--- config.mk ---
export PLATFORM = ihp-sg13g2
export DESIGN_NAME = piece_queue
export DESIGN_NICKNAME = d
export VERILOG_FILES = /design/src/rtl/piece_queue.sv
export SDC_FILE = /design/constraint.sdc
export NUM_CORES = 1
export LEC_CHECK = 0
export BUFFER_PORTS_ARGS = -buffer_cell sg13g2_buf_4
export CORE_UTILIZATION = 45
export CTS_CLUSTER_DIAMETER = 40
export CTS_CLUSTER_SIZE = 8
export DETAILED_ROUTE_END_ITERATION = 8
export GPL_TIMING_DRIVEN = 0
export PLACE_DENSITY = 0.75
export SLEW_MARGIN = 5
export SYNTH_ARGS = -nofsm -noshare
export SYNTH_HDL_FRONTEND = slang
export SYNTH_SLANG_ARGS = --single-unit
export TNS_END_PERCENT = 10
--- constraint.sdc ---
create_clock -name clk -period 3.3 [get_ports clk]
set_input_delay 0.165 -clock clk [delete_from_list [all_inputs] [get_ports clk]]
set_output_delay 0.165 -clock clk [all_outputs]
set_load 0.02 [all_outputs]
--- src/rtl/piece_queue.sv ---
// piece_queue: 7-bag tetromino picker with rejection sampling and a
// bounded forced pick, feeding a small shift-register preview FIFO.
module piece_queue #(
    parameter int DEPTH     = 3,
    parameter int MAX_TRIES = 8
) (
    input  logic               clk,
    input  logic               rst_n,
    input  logic [7:0]         lfsr_in,
    input  logic               pop,
    output logic               head_valid,
    output logic [2:0]         head_id,
    output logic [3*DEPTH-1:0] q_ids,
    output logic [2:0]         q_count,
    output logic [6:0]         bag_mask
);

    localparam logic [2:0] DEPTH_C  = 3'(DEPTH);
    localparam logic [3:0] LAST_TRY = 4'(MAX_TRIES - 1);
    localparam logic [2:0] EMPTY_ID = 3'd7;
    localparam logic [6:0] FULL_BAG = 7'h7F;

    logic [2:0] slots_q [DEPTH];
    logic [2:0] slots_d [DEPTH];
    logic [2:0] count_q;
    logic [2:0] count_d;
    logic [6:0] mask_q;
    logic [6:0] mask_d;
    logic [3:0] tries_q;
    logic [3:0] tries_d;

    logic       do_pop;
    logic       push_en;
    logic       accept;
    logic       forced;
    logic       do_push;
    logic [2:0] cand;
    logic [2:0] free_id;
    logic [2:0] push_id;
    logic [2:0] push_idx;
    logic [7:0] used;
    logic [6:0] mask_set;

    // Only the low three bits of the randomizer byte select a piece.
    logic unused_lfsr;
    assign unused_lfsr = ^lfsr_in[7:3];

    // Draw qualification: a slot must be free after any pop this cycle.
    always_comb begin
        do_pop  = pop && (count_q != 3'd0);
        push_en = (count_q < DEPTH_C) || do_pop;
        cand    = lfsr_in[2:0];
        // Code 7 is never a piece, so it is treated as permanently used.
        used    = {1'b1, mask_q};
        accept  = !used[cand];
        forced  = !accept && (tries_q == LAST_TRY);
        do_push = push_en && (accept || forced);
    end

    // Lowest-index piece not yet issued from the current bag.
    always_comb begin
        free_id = 3'd0;
        for (int i = 6; i >= 0; i--) begin
            if (!mask_q[i]) begin
                free_id = 3'(i);
            end
        end
    end

    // Chosen ID, its landing slot, and the bag mask after issuing it.
    always_comb begin
        push_id  = accept ? cand : free_id;
        push_idx = count_q - {2'b00, do_pop};
        mask_set = mask_q | (7'd1 << push_id);
        mask_d   = mask_q;
        if (do_push) begin
            // A completed bag is recycled at once, never held at all-ones.
            mask_d = (mask_set == FULL_BAG) ? 7'd0 : mask_set;
        end
    end

    // Attempt counter: cleared on any push, advanced on each rejected draw.
    always_comb begin
        tries_d = tries_q;
        if (push_en) begin
            if (accept || forced) begin
                tries_d = 4'd0;
            end else begin
                tries_d = tries_q + 4'd1;
            end
        end
    end

    // Queue shift on pop, then the new ID written behind the last entry.
    always_comb begin
        for (int i = 0; i < DEPTH; i++) begin
            slots_d[i] = slots_q[i];
        end
        if (do_pop) begin
            for (int i = 0; i < DEPTH - 1; i++) begin
                slots_d[i] = slots_q[i+1];
            end
            slots_d[DEPTH-1] = EMPTY_ID;
        end
        if (do_push) begin
            for (int i = 0; i < DEPTH; i++) begin
                if (3'(i) == push_idx) begin
                    slots_d[i] = push_id;
                end
            end
        end
        count_d = count_q - {2'b00, do_pop} + {2'b00, do_push};
    end

    // State registers; reset discards any partially drawn bag.
    always_ff @(posedge clk or negedge rst_n) begin
        if (!rst_n) begin
            for (int i = 0; i < DEPTH; i++) begin
                slots_q[i] <= EMPTY_ID;
            end
            count_q <= 3'd0;
            mask_q  <= 7'd0;
            tries_q <= 4'd0;
        end else begin
            for (int i = 0; i < DEPTH; i++) begin
                slots_q[i] <= slots_d[i];
            end
            count_q <= count_d;
            mask_q  <= mask_d;
            tries_q <= tries_d;
        end
    end

    // Outputs are direct views of registered state.
    always_comb begin
        for (int i = 0; i < DEPTH; i++) begin
            q_ids[3*i +: 3] = slots_q[i];
        end
        head_id    = slots_q[0];
        head_valid = (count_q != 3'd0);
        q_count    = count_q;
        bag_mask   = mask_q;
    end

endmodule

--- ihp-sg13g2_excerpts/config.mk ---
# Excerpt of ihp-sg13g2/config.mk
# The design's config.mk overrides what is set with ?=.
export DONT_USE_CELLS += \
sg13g2_lgcp_1 \
sg13g2_sighold \
sg13g2_slgcp_1 \
sg13g2_dfrbp_2
export IO_PLACER_V ?= Metal2
export IO_PLACER_H ?= Metal3
export MIN_ROUTING_LAYER    ?= Metal2
export MAX_ROUTING_LAYER    ?= Metal5
--- ihp-sg13g2_excerpts/tech.lef ---
# Excerpt of ihp-sg13g2/lef/sg13g2_tech.lef
LAYER Metal2
  TYPE ROUTING ;
  DIRECTION VERTICAL ;
  PITCH 0.48 ;
  WIDTH 0.20 ;
END Metal2
LAYER Metal3
  TYPE ROUTING ;
  DIRECTION HORIZONTAL ;
  PITCH 0.42 ;
  WIDTH 0.20 ;
END Metal3
LAYER Metal4
  TYPE ROUTING ;
  DIRECTION VERTICAL ;
  PITCH 0.48 ;
  WIDTH 0.20 ;
END Metal4
LAYER Metal5
  TYPE ROUTING ;
  DIRECTION HORIZONTAL ;
  PITCH 0.42 ;
  WIDTH 0.20 ;
END Metal5
# Excerpt of ihp-sg13g2/lef/sg13g2_stdcell.lef
SITE CoreSite
  CLASS CORE ;
  SIZE 0.48 BY 3.78 ;
END CoreSite
--- ihp-sg13g2_excerpts/setRC.tcl ---
# Excerpt of ihp-sg13g2/setRC.tcl
# kohm/um and pF/um, for estimates until the routed wires are extracted.
set_layer_rc -layer Metal2 -resistance 2.53519E-03 -capacitance 1.69121E-04
set_layer_rc -layer Metal3 -resistance 1.54329E-03 -capacitance 1.82832E-04
set_layer_rc -layer Metal4 -resistance 6.31424E-04 -capacitance 1.66454E-04
set_layer_rc -layer Metal5 -resistance 6.84051E-04 -capacitance 8.57431E-05
set_wire_rc -signal -resistance 2.07259E-03 -capacitance 1.73072E-04
set_wire_rc -clock -resistance 2.48603E-03 -capacitance 1.44812E-04
--- ihp-sg13g2_excerpts/cells.lib ---
/* An excerpt, not the whole library; the values are those that the flow read. Cells: for some kinds
   of gate, the type with the most total area after synthesis of the first run. It also covers part
   of the worst setup path after layout of the first run. Some of that path's arcs have their delay
   table, in full. Further tables are examples, with their first few index points only. Everything
   else is left out. */
/* ihp-sg13g2/lib/sg13g2_stdcell_typ_1p20V_25C.lib */
library (sg13g2_stdcell_typ_1p20V_25C) {
  delay_model : table_lookup;
  capacitive_load_unit (1,pf);
  leakage_power_unit : "1pW";
  time_unit : "1ns";
  voltage_unit : "1V";
  nom_temperature : 25;
  nom_voltage : 1.2;
  operating_conditions (sg13g2_stdcell_typ_1p20V_25C) {
    process : 1;
    temperature : 25;
    voltage : 1.2;
  }
  power_lut_template (POWER_7x7ds1) {
    variable_1 : input_transition_time;
    variable_2 : total_output_net_capacitance;
  }
  lu_table_template (TIMING_DELAY_7x7ds1) {
    variable_1 : input_net_transition;
    variable_2 : total_output_net_capacitance;
  }
  power_lut_template (passive_POWER_7x1ds1) {
    variable_1 : input_transition_time;
  }
  cell (sg13g2_a21oi_1) {
    area : 9.072;
    cell_leakage_power : 114.477;
    pin (Y) {
      direction : "output";
      function : "!((A1*A2)+B1)";
      internal_power () {
        related_pin : "B1";
        rise_power (POWER_7x7ds1) {
          index_1 ("0.0186, 0.0966");
          index_2 ("0.001, 0.0234");
          values ( \
            "0.00220478, 0.00264468", \
            "0.00214634, 0.00240001" \
          );
        }
      }
    }
    pin (A1) {
      direction : "input";
      capacitance : 0.00301392;
    }
    pin (A2) {
      direction : "input";
      capacitance : 0.00304949;
    }
    pin (B1) {
      direction : "input";
      capacitance : 0.00287829;
    }
  }
  cell (sg13g2_and4_1) {
    area : 14.5152;
    pin (X) {
      direction : "output";
      function : "(A*B*C*D)";
      timing () {
        related_pin : "C";
        timing_sense : positive_unate;
        timing_type : combinational;
        cell_rise (TIMING_DELAY_7x7ds1) {
          index_1 ("0.0186, 0.0966, 0.174, 0.3294, 0.6408, 1.263, 2.5074");
          index_2 ("0.001, 0.0234, 0.039, 0.0648, 0.108, 0.18, 0.3");
          values ( \
            "0.135677, 0.218892, 0.264012, 0.336482, 0.456441, 0.65585, 0.988265", \
            "0.163985, 0.247489, 0.292928, 0.36531, 0.48539, 0.684994, 1.01794", \
            "0.185561, 0.270213, 0.315775, 0.388469, 0.508559, 0.708161, 1.04128", \
            "0.219531, 0.307341, 0.353256, 0.42628, 0.546785, 0.74646, 1.07889", \
            "0.270197, 0.363509, 0.410133, 0.483019, 0.603446, 0.803371, 1.13614", \
            "0.337828, 0.445484, 0.495133, 0.56716, 0.688023, 0.887675, 1.21953", \
            "0.431613, 0.562597, 0.6174, 0.694354, 0.817206, 1.01706, 1.35046" \
          );
        }
      }
    }
    pin (A) {
      direction : "input";
      capacitance : 0.00236977;
    }
    pin (B) {
      direction : "input";
      capacitance : 0.00249579;
    }
    pin (C) {
      direction : "input";
      capacitance : 0.00249119;
    }
    pin (D) {
      direction : "input";
      capacitance : 0.00249915;
    }
  }
  cell (sg13g2_dfrbpq_1) {
    area : 48.9888;
    cell_leakage_power : 510.516;
    pin (Q) {
      direction : "output";
      function : "IQ";
      timing () {
        related_pin : "CLK";
        timing_sense : non_unate;
        timing_type : rising_edge;
        cell_rise (TIMING_DELAY_7x7ds1) {
          index_1 ("0.0186, 0.0966, 0.174, 0.3294, 0.6408, 1.263, 2.5074");
          index_2 ("0.001, 0.0234, 0.039, 0.0648, 0.108, 0.18, 0.3");
          values ( \
            "0.156312, 0.221556, 0.264872, 0.336742, 0.456284, 0.655461, 0.98727", \
            "0.193883, 0.259702, 0.303134, 0.374646, 0.494267, 0.693571, 1.02603", \
            "0.219552, 0.28525, 0.328671, 0.400172, 0.519756, 0.718981, 1.05283", \
            "0.258003, 0.323679, 0.367198, 0.438686, 0.558207, 0.75734, 1.0894", \
            "0.313349, 0.378983, 0.422406, 0.494019, 0.613563, 0.812697, 1.14462", \
            "0.389671, 0.455303, 0.498808, 0.570266, 0.689911, 0.889149, 1.22102", \
            "0.492522, 0.55849, 0.601935, 0.673454, 0.793027, 0.992345, 1.32417" \
          );
        }
      }
    }
    pin (CLK) {
      direction : "input";
      capacitance : 0.00276968;
      internal_power () {
        rise_power (passive_POWER_7x1ds1) {
          index_1 ("0.0186, 0.0966");
          values ( \
            "0.0110468, 0.0106605" \
          );
        }
      }
    }
    pin (D) {
      direction : "input";
      capacitance : 0.00141962;
    }
    pin (RESET_B) {
      direction : "input";
      capacitance : 0.00508666;
    }
    ff (IQ,IQN) {
      clear : "RESET_B'";
      clocked_on : "CLK";
      next_state : "D";
    }
  }
  cell (sg13g2_nand2_1) {
    area : 7.2576;
    cell_leakage_power : 81.2456;
    pin (Y) {
      direction : "output";
      function : "!(A*B)";
    }
    pin (A) {
      direction : "input";
      capacitance : 0.00288593;
    }
    pin (B) {
      direction : "input";
      capacitance : 0.00297812;
    }
  }
  cell (sg13g2_nor2_1) {
    area : 7.2576;
    cell_leakage_power : 82.9235;
    pin (Y) {
      direction : "output";
      function : "!(A+B)";
    }
    pin (A) {
      direction : "input";
      capacitance : 0.00304068;
    }
    pin (B) {
      direction : "input";
      capacitance : 0.00291906;
    }
  }
  cell (sg13g2_nor2_2) {
    area : 10.8864;
    pin (Y) {
      direction : "output";
      function : "!(A+B)";
      timing () {
        related_pin : "B";
        timing_sense : negative_unate;
        timing_type : combinational;
        cell_fall (TIMING_DELAY_7x7ds1) {
          index_1 ("0.0186, 0.0966, 0.174, 0.3294, 0.6408, 1.263, 2.5074");
          index_2 ("0.001, 0.0234, 0.039, 0.0648, 0.108, 0.18, 0.3");
          values ( \
            "0.0197571, 0.0476104, 0.0650549, 0.0937577, 0.141823, 0.221673, 0.354802", \
            "0.0386333, 0.0870498, 0.10944, 0.141944, 0.191559, 0.271936, 0.405015", \
            "0.0485818, 0.112864, 0.141504, 0.180362, 0.23623, 0.320312, 0.454285", \
            "0.060578, 0.150354, 0.188545, 0.239802, 0.308881, 0.40617, 0.549165", \
            "0.0757694, 0.202549, 0.257308, 0.327136, 0.420615, 0.5438, 0.714947", \
            "0.0931214, 0.270547, 0.349765, 0.451501, 0.580804, 0.751288, 0.973879", \
            "0.108972, 0.352664, 0.46555, 0.612956, 0.803258, 1.04346, 1.35258" \
          );
        }
      }
    }
    pin (A) {
      direction : "input";
      capacitance : 0.00580332;
    }
    pin (B) {
      direction : "input";
      capacitance : 0.00560432;
    }
  }
  cell (sg13g2_o21ai_1) {
    area : 9.072;
    cell_leakage_power : 126.64;
    pin (Y) {
      direction : "output";
      function : "!((A1+A2)*B1)";
    }
    pin (A1) {
      direction : "input";
      capacitance : 0.00337155;
    }
    pin (A2) {
      direction : "input";
      capacitance : 0.0033406;
    }
    pin (B1) {
      direction : "input";
      capacitance : 0.00320963;
    }
  }
}
# Use of the excerpt's cells after synthesis of the first run
[synth_cells_by_type]
columns = ["cell", "count", "area_um2"]
rows = [
  ["dfrbpq_1", 23, 1126.7],
  ["a21oi_1", 20, 181.4],
  ["nor2_1", 20, 145.2],
  ["o21ai_1", 16, 145.2],
  ["nand2_1", 17, 123.4],
  ["nor2_2", 3, 32.7],
  ["and4_1", 2, 29.0],
  ["types not in the excerpt (20)", 80, 841.7],
  ["all cells", 181, 2625.3],
]

# Worst setup path after layout of the first run, arc by arc
# With extracted wires. A load is pins plus wire; the timer also models wire resistance, so a delay can differ from the table's value at that load.
[layout_launch]
path_kind = "reg-to-reg"
launch_clock_arrival_ns = 0.1904
[layout_path_arcs]
columns = ["cell", "pins", "edges", "input_wire_delay_ns", "input_slew_ns", "fanout", "output_load_pF", "arc_delay_ns", "t_out_ns"]
rows = [
  ["dfrbpq_1", "CLK to Q", "rise to rise", 0.0000, 0.0429, 8, 0.0391, 0.2764, 0.4668],
  ["mux2_1", "A0 to X", "rise to rise", 0.0007, 0.1635, 1, 0.0062, 0.1496, 0.6172],
  ["nor2_2", "B to Y", "rise to fall", 0.0000, 0.0448, 2, 0.0078, 0.0366, 0.6538],
  ["o21ai_1", "A2 to Y", "fall to rise", 0.0001, 0.0268, 1, 0.0053, 0.0921, 0.7460],
  ["buf_4", "A to X", "rise to rise", 0.0000, 0.0891, 3, 0.0152, 0.1203, 0.8664],
  ["buf_1", "A to X", "rise to rise", 0.0001, 0.0346, 8, 0.0401, 0.1688, 1.0353],
  ["mux2_1", "S to X", "rise to rise", 0.0001, 0.1685, 1, 0.0093, 0.1613, 1.1968],
  ["buf_8", "A to X", "rise to rise", 0.0000, 0.0551, 3, 0.0126, 0.0782, 1.2750],
  ["buf_1", "A to X", "rise to rise", 0.0001, 0.0215, 8, 0.0334, 0.1443, 1.4194],
  ["and4_1", "C to X", "rise to rise", 0.0004, 0.1416, 1, 0.0036, 0.1865, 1.6063],
  ["a221oi_1", "C1 to Y", "rise to fall", 0.0000, 0.0433, 1, 0.0076, 0.0501, 1.6565],
  ["nor4_2", "C to Y", "fall to rise", 0.0001, 0.1115, 7, 0.0325, 0.3097, 1.9662],
  ["nor2_1", "A to Y", "rise to fall", 0.0006, 0.3218, 1, 0.0044, 0.1044, 2.0712],
]
[layout_capture]
arrival_time_ns = 2.0713
required_time_ns = 3.3717
setup_slack_ns = 1.3004

==> qor.csv, run 1 <==
metric,value,unit
status,"finished, final reports clean",
largest net degree at the start of global routing,9,
H-tree levels,2,
core area,5450,µm²
max-fanout violation count,0,
WP data arrival,2.07,ns
Initial DRC Count,58,
VDD IR max,2.37,mV
Detail Route Antenna Nets,0,
initial core utilization,48.2,%
RePlAce Congestion,0.485,
post-synthesis sequential area ratio,42.9,%
Vias per Instance,6.00,
Tmin final,2.00,ns
r2r setup slk,1.30,ns
clk slew on worst S/H paths,0.05,ns
clock buffer depth,2,
Num CTS Buffers,5,
Max Fclk,0.500,GHz
placed insts,221,
first-pass GRT wire length,8.16,mm
"flops & latches, synth",23,
Metal4 routed WL,61,µm
RSZ-0062 raised after global routing,false,
hold_buf cts,0,
tap cells,0,
CTS tree,done,
final setup vio count,0,
syn_area_per_cell,14.5,µm²
vias,1362,
Setup TNS,0,ns
drt drc,0,
Yosys cell types,27,
I/O Pins,34,
CP Cell Sequence,mux2_1 > nor2_2 > o21ai_1 > buf_4 > buf_1 > mux2_1 > buf_8 > buf_1 > and4_1 > a221oi_1 > nor4_2 > nor2_1,
Hold Worst Slack,0.234,ns
cell count after synthesis,181,
CP endpoint kind,flip-flop,
Pwr Density,439,nW/µm²
die height,111,µm
P_leak,157,nW
CP max stage cell,nor4_2,
grt ovf,0,
Final Max Tran Viols,0,
wire length per cell after detailed routing,21.9,µm
Worst-Skew Late Latency,0.20,ns
Synth-to-Final Area Change,21.8,%
post-layout util,58.7,%
max incr delay on CP,0.31,ns
row count,19,
1st-pass router iterations,4,
Metal3 wire length,2.26,mm
share of cells above drive strength 1,19.8,%
Root Buffer,buf_4,
Die Span X,111,µm
reg2reg start,bag_mask[4]$_DFFE_PN0P_,
total track usage,5.91,%
area of the mapped netlist,2630,µm²
fin crit share,60.6,%
worst endpoint required time,3.37,ns
# clock sinks,23,
Fin. Hold Viols,0,
wire length on Metal2,2.66,mm
post-route insts no fill,227,
PortBufs,28,
cell family with most CP delay,simple AND/OR/NAND/NOR gates,
"most common cell after layout, fill and taps aside",buf_4,
Worst setup SP type,flip-flop,
max cap viols,0,
diode count,0,
Post-Syn Nets,192,
Post-CTS Repair Setup Buffers,0,
most frequent cells in the layout,"buf_4 (36), dfrbpq_1 (23), nor2_1 (20), a21oi_1 (20), buf_1 (19)",
hold endpoint,tries_q[3]$_DFFE_PN0P_,
Slew headroom,87.2,%
Hold Path Class,in -> reg,
hold path startpoint,pop,
reg2reg path depth,12,
hold path depth,4,
Reg2Reg Capture Point,bag_mask[2]$_DFFE_PN0P_,
final net count,239,
Yosys warnings,1,
crit-path max FO,8,
buffers and inverters on the worst path,4,
Setup Skew,0.00739,ns
WS Path Type,reg -> reg,
initial antenna violation count,0,
Slew @ Worst Pin,0.322,ns
DIE AREA,12400,µm²
Post-CTS Resized,0,
routed wire length,4.98,mm
vias in the first global route,1359,
DP HPWL,3.97,mm
report_power, final:
part           switching (mW)  total (mW)  internal (mW)
clock network          0.0622       0.119         0.0568
registers              0.0713       0.611          0.540
logic                   0.347       0.672          0.325
total                   0.480        1.40          0.922
synthesized netlist by cell type:
cell type  instances  area [µm²]
nand4_1            1        10.9
a22oi_1            4        43.4
nor3_1             2        18.1
a21oi_1           20         181
o21ai_1           16         145
mux2_1             6         109
a221oi_1           2        29.0
and4_1             2        29.0
buf_8              1        23.6
inv_1             15        81.6
nand2b_1           9        81.6
buf_1              7        50.8
and2_1             5        45.4
nand2_1           17         123
nand3_1            6        54.4
or2_2              1        10.9
dfrbpq_1          23        1130
buf_4              3        43.5
nor2b_1            5        45.4
or2_1              1        9.07
nor2_2             3        32.7
a21o_1             4        50.8
nand3b_1           3        38.1
mux2_2             3        59.9
nor2_1            20         145
xnor2_1            1        14.5
nor4_2             1        21.8
kinds of logic (layout without fill, tap and decap cells):
| logic type | Yosys count | after routing | share of synthesized area, % |
|---|---|---|---|
| simple gates | 76 | 76 | 25.4 |
| compound gates | 46 | 46 | 17.1 |
| buf+inv | 26 | 72 | 7.60 |
| flops | 23 | 23 | 42.9 |
| mux | 9 | 9 | 6.43 |
| xor+xnor | 1 | 1 | 0.553 |
layer usage:
layer   part of all wire, %  global-route usage, %
Metal5                    0                      0
Metal3                   45                   9.41
Metal2                   53                   14.9
Metal4                  1.2                      0
state kept, by name (all words and copies together), names as in the netlist:
signal,flops
bag_mask,7
tries_q,4
q_ids,6
head_id,3
q_count,3
per-stage QoR:
stage	setup slack (ns)	cell area, µm²	power [mW]
finish	1.30	3200	1.40
global route	1.09	3200	1.50
CTS	1.29	3200	1.41
detailed placement	1.28	3120	1.29
global placement	1.67	3030	1.25
floorplan	1.79	2630	1.03
cell type report:
cell class | instances | area (µm²)
timing repair buffer | 40 | 494
multi-input combinational | 132 | 1300
clock buffer | 5 | 72.6
fill | 306 | 2250
clock inverter | 1 | 5.44
buffer | 11 | 118
inverter | 15 | 81.6
sequential | 23 | 1130
tightest hold or removal path: stages:
cell,delay (ns)
buf_4,0.07
nor2_1,0.07
a21oi_1,0.06
nor2b_1,0.04
worst max path at each step:
stage                             from                       to  slack (ns)  cells after the start
4_1_cts        bag_mask[5]$_DFFE_PN0P_  bag_mask[2]$_DFFE_PN0P_        1.29                     12
3_5_place_dp                lfsr_in[0]  bag_mask[2]$_DFFE_PN0P_        1.28                     13
2_1_floorplan  bag_mask[4]$_DFFE_PN0P_  bag_mask[0]$_DFFE_PN0P_        1.79                      9
5_1_grt        bag_mask[1]$_DFFE_PN0P_  bag_mask[2]$_DFFE_PN0P_        1.09                     12
3_3_place_gp                lfsr_in[0]  bag_mask[2]$_DFFE_PN0P_        1.67                     11
6_report       bag_mask[4]$_DFFE_PN0P_  bag_mask[2]$_DFFE_PN0P_        1.30                     12
Note: power is estimated with default switching activity, not from simulation.
==> run 2, diff against run 1 <==
==> constraint.sdc (replaced) <==
create_clock -name clk -period 2 [get_ports clk]
set_input_delay 0.1 -clock clk [delete_from_list [all_inputs] [get_ports clk]]
set_output_delay 0.1 -clock clk [all_outputs]
set_load 0.02 [all_outputs]
==> qor.csv, run 2 (same netlist as run 1, synthesis figures left out) <==
metric,value,unit,change
Worst setup SP type,flip-flop,,
"Power, Total",2.33,mW,+66%
Worst-Skew Late Latency,0.20,ns,about the same
hold_buf cts,0,,unchanged
Pwr Density,722,nW/µm²,+65%
RSZ-0062 raised after global routing,false,,
routed wire length,5.00,mm,+0.38%
tap cells,0,,unchanged
VDD IR max,3.84,mV,+62%
initial antenna violation count,0,,unchanged
# clock sinks,23,,unchanged
I/O Pins,34,,unchanged
Fin. Hold Viols,0,,unchanged
Detail Route Antenna Nets,0,,unchanged
wire length on Metal2,2.67,mm,+0.34%
most frequent cells in the layout,"buf_4 (36), dfrbpq_1 (22), nor2_1 (20), a21oi_1 (20), nand2_1 (17)",,
Slew headroom,88.3,%,+1.2 points
Setup Skew,0.00762,ns,+0.000236 ns
die height,111,µm,unchanged
final net count,241,,+0.84%
Synth-to-Final Area Change,22.7,%,
1st-pass router iterations,4,,unchanged
"most common cell after layout, fill and taps aside",buf_4,,
Initial DRC Count,64,,+10%
vias,1344,,-1.3%
final setup vio count,0,,unchanged
initial core utilization,48.2,%,unchanged
CP endpoint kind,flip-flop,,
WS Path Type,reg -> reg,,
status,"finished, final reports clean",,
max reg flops,7,,unchanged
Post-DP Area,3120,µm²,unchanged
Vias per Instance,5.87,,-2.2%
final instance area,3220,µm²,+0.79%
max-fanout violation count,0,,unchanged
Num CTS Buffers,5,,unchanged
max cap viols,0,,unchanged
grt ovf,0,,unchanged
worst endpoint required time,2.08,ns,-1.29 ns
WP data arrival,1.91,ns,-0.16 ns
post-layout util,59.2,%,+0.47 points
P_leak,155,nW,-0.82%
share of cells above drive strength 1,22.3,%,+2.4 points
Metal4 routed WL,74,µm,+21%
Tmin final,1.84,ns,-0.162 ns
Final Max Tran Viols,0,,unchanged
wire length per cell after detailed routing,21.8,µm,-0.50%
clk slew on worst S/H paths,0.05,ns,about the same
post-route insts no fill,229,,+0.88%
crit-path max FO,8,,unchanged
diode count,0,,unchanged
clock buffer depth,2,,unchanged
first-pass GRT wire length,8.18,mm,+0.27%
row count,19,,unchanged
Root Buffer,buf_4,,
post-place setup slack,-0.00981,ns,-1.29 ns
RePlAce Congestion,0.485,,unchanged
Setup TNS,0,ns,unchanged
PortBufs,28,,unchanged
Die Span X,111,µm,unchanged
core area,5450,µm²,unchanged
H-tree levels,2,,unchanged
placed insts,221,,unchanged
DIE AREA,12400,µm²,unchanged
fin crit share,91.9,%,+31 points
Metal3 wire length,2.26,mm,-0.13%
CTS tree,done,,
Slew @ Worst Pin,0.293,ns,-0.0290 ns
Max Fclk,0.544,GHz,+8.8%
drt drc,0,,unchanged
vias in the first global route,1374,,+1.1%
total track usage,5.92,%,+0.017 points
DP HPWL,3.97,mm,unchanged
Hold Path Class,in -> reg,,
largest net degree at the start of global routing,9,,unchanged
worst setup margin,0.162,ns,-1.14 ns
Hold Worst Slack,0.167,ns,-0.0663 ns
==> run 2: what timing repair did <==
item                                    CTS  global route
endpoints found under the setup margin    4            10
gates resized for setup                   0             4
pin swaps                                 1             0
setup buffers                             2             0
gates cloned                              0             0
==> run 2: per-layer routing <==
metal	up-vias	share of wire (%)	global-route usage, %
Metal5	-	0	0
Metal1	724	-	-
Metal2	604	53	14.9
Metal4	0	1.5	0
Metal3	16	45	9.44
==> run 2: power by group <==
group,switching [mW],internal (mW)
registers,0.116,0.893
clock network,0.103,0.0938
logic,0.576,0.546
==> run 2: final timing paths <==
kind                                         start                      to  slack [ns]  cells past startpoint
setup / recovery           bag_mask[0]$_DFFE_PN0P_      q_ids[8]$_DFF_PN1_        0.16                     11
hold / removal                                 pop  tries_q[3]$_DFFE_PN0P_        0.17                      4
setup reg to reg           bag_mask[0]$_DFFE_PN0P_      q_ids[8]$_DFF_PN1_        0.16                     11
hold reg to reg             tries_q[3]$_DFFE_PN0P_  tries_q[3]$_DFFE_PN0P_        0.29                      1
max in group asynchronous                    rst_n    head_id[0]$_DFF_PN1_        1.47                      3
min in group asynchronous                    rst_n  tries_q[1]$_DFFE_PN0P_        0.21                      2
==> run 2: area by class of cell <==
type	count	area (µm²)
clock inverters	1	5.44
inverters	15	81.6
plain buffers	11	118
repair buffers	42	517
fillers	305	2220
multi-input cells	132	1300
clock buffers	5	72.6
flip-flops and latches	23	1130
==> run 2: worst max-delay path, cell delays in order (launching register included) <==
cell      delay (ns)
dfrbpq_1        0.25
mux2_1          0.15
a22oi_1         0.09
o21ai_1         0.07
buf_4           0.09
buf_2           0.12
a21o_1          0.12
buf_4           0.08
buf_1           0.16
nor2_2          0.10
nand4_1         0.28
mux2_1          0.21
==> run 3, diff against run 2 <==
--- a/config.mk
+++ b/config.mk
@@ -5,6 +5,7 @@
 export SDC_FILE = /design/constraint.sdc
 export NUM_CORES = 1
 export LEC_CHECK = 0
+export ABC_AREA = 1
 export BUFFER_PORTS_ARGS = -buffer_cell sg13g2_buf_4
 export CORE_UTILIZATION = 45
 export CTS_CLUSTER_DIAMETER = 40
==> qor.csv, run 3 <==
metric,value,unit,change
status,"finished, final reports clean",,
"most common cell after layout, fill and taps aside",nand2_1,,
area occupied by multi-input gates,1190,µm²,-8.7%
max incr delay on CP,0.26,ns,-0.02 ns
I/O Pins,34,,unchanged
Worst setup SP type,flip-flop,,
largest cells by area after synthesis,"dfrbpq_1 (44%), nand2_1 (9.7%), a21oi_1 (7.9%), inv_1 (6.4%), nand3_1 (6.4%)",,
Setup TNS,0,ns,unchanged
"Power, Total",2.22,mW,-4.7%
first-pass GRT wire length,8.30,mm,+1.5%
Fin. Hold Viols,0,,unchanged
post-synth top area share,44.5,%,+1.5 points
drt drc,0,,unchanged
Final Max Tran Viols,0,,unchanged
ys flop type,dfrbpq_1,,
Synth-to-Final Area Change,20.8,%,
core area,5340,µm²,-1.9%
XOR/XNOR Fraction of Synth Area,1.72,%,+1.2 points
Filler cells,325,,+6.6%
post-synthesis sequential area ratio,44.5,%,+1.5 points
RSZ-0062 raised after global routing,false,,
r2r setup slk,0.37,ns,+0.21 ns
Vias per Instance,5.74,,-2.1%
Yosys warnings,1,,unchanged
Post-CTS Resized,0,,unchanged
row count,19,,unchanged
Post-Syn Nets,202,,+5.2%
most frequent cell on the critical path,nand3_1,,
clk slew on worst S/H paths,0.04,ns,about the same
syn_area_per_cell,13.3,µm²,-8.5%
crit-path max FO,8,,unchanged
initial antenna violation count,0,,unchanged
area of the mapped netlist,2530,µm²,-3.5%
simple-gate share of the synthesized area,31.1,%,+5.8 points
initial core utilization,47.4,%,-0.76 points
WS Path Type,reg -> reg,,
die height,110,µm,-1.2%
final setup vio count,0,,unchanged
Slew @ Worst Pin,0.237,ns,-0.0557 ns
placed insts,225,,+1.8%
clock buffer depth,2,,unchanged
vias,1327,,-1.3%
Root Buffer,buf_4,,
CP endpoint kind,flip-flop,,
WP data arrival,1.68,ns,-0.23 ns
Yosys cell types,22,,-19%
FF+latch area,1130,µm²,-0.16%
grt ovf,0,,unchanged
wire length per cell after detailed routing,21.2,µm,-2.7%
Tmin final,1.63,ns,-0.212 ns
synth cell count leaders,"nand2_1 (34), inv_1 (30), dfrbpq_1 (23)",,
wire length on Metal2,2.45,mm,-8.1%
CP Cell Sequence,nand2_1 > nand3_1 > nand3_1 > nand2_2 > o21ai_1 > nand2_2 > inv_4 > buf_1 > nand3_1 > o21ai_1,,
max cap viols,0,,unchanged
Die Span X,110,µm,-1.2%
routed wire length,4.90,mm,-1.9%
# clock sinks,23,,unchanged
worst endpoint required time,2.06,ns,-0.02 ns
DIE AREA,12100,µm²,-2.4%
Detail Route Antenna Nets,0,,unchanged
Initial DRC Count,66,,+3.1%
P_leak,153,nW,-1.9%
post-synthesis compound-gate area fraction,14.0,%,-3.2 points
total track usage,6.16,%,+0.23 points
final net count,243,,+0.83%
vias in the first global route,1389,,+1.1%
hold_buf cts,0,,unchanged
fin crit share,81.3,%,-11 points
cell count after synthesis,191,,+5.5%
VDD IR max,7.02,mV,+83%
max-fanout violation count,0,,unchanged
Slew headroom,90.5,%,+2.2 points
Metal4 routed WL,193,µm,+160%
largest net degree at the start of global routing,9,,unchanged
Max Fclk,0.615,GHz,+13%
largest family of logic cells by synthesized area,simple AND/OR/NAND/NOR gates,,
most frequent cell after synthesis,nand2_1,,
"flops & latches, synth",23,,unchanged
Setup Skew,0.00296,ns,-0.00467 ns
H-tree levels,2,,unchanged
CP max stage cell,nand3_1,,
PortBufs,28,,unchanged
Metal3 wire length,2.26,mm,+0.13%
Worst-Skew Late Latency,0.19,ns,about the same
DP HPWL,3.85,mm,-2.9%
max reg flops,7,,unchanged
cell taking the most area after synthesis,dfrbpq_1,,
RePlAce Congestion,0.491,,+1.2%
Num CTS Buffers,5,,unchanged
1st-pass router iterations,4,,unchanged
post-synthesis mux area share,0,%,-6.4 points
Hold Path Class,in -> async,,
share of cells above drive strength 1,23.4,%,+1.1 points
Post-CTS Repair Setup Buffers,0,,-2
Pwr Density,724,nW/µm²,+0.27%
most frequent cells in the layout,"nand2_1 (34), buf_4 (33), inv_1 (31)",,
post-route insts no fill,231,,+0.87%
diode count,0,,unchanged
CTS tree,done,,
tap cells,0,,unchanged
[run 3: cell count changes after synthesis, moves of 5 or more]
cell	previous run	this run
nor2_1	20	10
inv_1	15	30
and2_1	5	0
o21ai_1	16	10
nand2_1	17	34
nand2b_1	9	3
mux2_1	6	0
nand3_1	6	18
nand2_2	0	9
[run 3: kinds of logic (layout without fill, tap and decap cells)]
kind of cell,count (synthesis),after routing
flip-flops,23,23
AO/OA/AOI/OAI,37,37
buffers and inverters,37,77
XOR/XNOR,3,3
AND/OR/NAND/NOR,91,91
[run 3: metrics by stage]
stage	cell area [µm²]	util [%]	hold slack, ns	setup WS (ns)
2_1_floorplan	2530	-	0.197	0.711
3_3_place_gp	2940	55.0	0.269	0.538
3_5_place_dp	2980	55.9	0.270	0.411
4_1_cts	3060	57.3	0.232	0.382
5_1_grt	3060	57.3	0.241	0.181
6_report	3060	57.3	0.225	0.374
[run 3: final cells by class]
cell class / instances / share of cell area, %
sequential: 23 / 36.8
clock buffer: 5 / 2.37
buffer: 4 / 0.948
timing repair buffer: 34 / 14.7
multi-input combinational: 131 / 38.7
clock inverter: 1 / 0.178
inverter: 33 / 6.28
[run 3: final timing paths]
| path | start | endpoint | cells past startpoint |
|---|---|---|---|
| max | bag_mask[5]$_DFFE_PN0P_ | q_ids[7]$_DFF_PN1_ | 10 |
| min | rst_n | bag_mask[4]$_DFFE_PN0P_ | 2 |
| max reg2reg | bag_mask[5]$_DFFE_PN0P_ | q_ids[7]$_DFF_PN1_ | 10 |
| min reg2reg | tries_q[3]$_DFFE_PN0P_ | tries_q[3]$_DFFE_PN0P_ | 1 |
| max in group asynchronous | rst_n | bag_mask[1]$_DFFE_PN0P_ | 3 |
| min in group clk | pop | tries_q[3]$_DFFE_PN0P_ | 4 |
[run 3: routing by layer]
layer	up-vias	track usage (%)	part of all wire (%)
Metal5	-	0	0
Metal4	0	0.278	3.9
Metal3	32	9.70	46
Metal2	589	15.4	50
Metal1	706	-	-
[run 3: report_power, final]
| part | total (mW) | switching [mW] | internal [mW] |
|---|---|---|---|
| combinational | 1.01 | 0.573 | 0.433 |
| sequential | 1.01 | 0.119 | 0.894 |
| clock | 0.199 | 0.106 | 0.0938 |
[run 3: critical path, delay by kind of cell (launching register included)]
| kind | cells | cell delay [ns] |
|---|---|---|
| flip-flops | 1 | 0.23 |
| AND/OR/NAND/NOR | 6 | 0.81 |
| buffers and inverters | 2 | 0.23 |
| AO/OA/AOI/OAI | 2 | 0.23 |
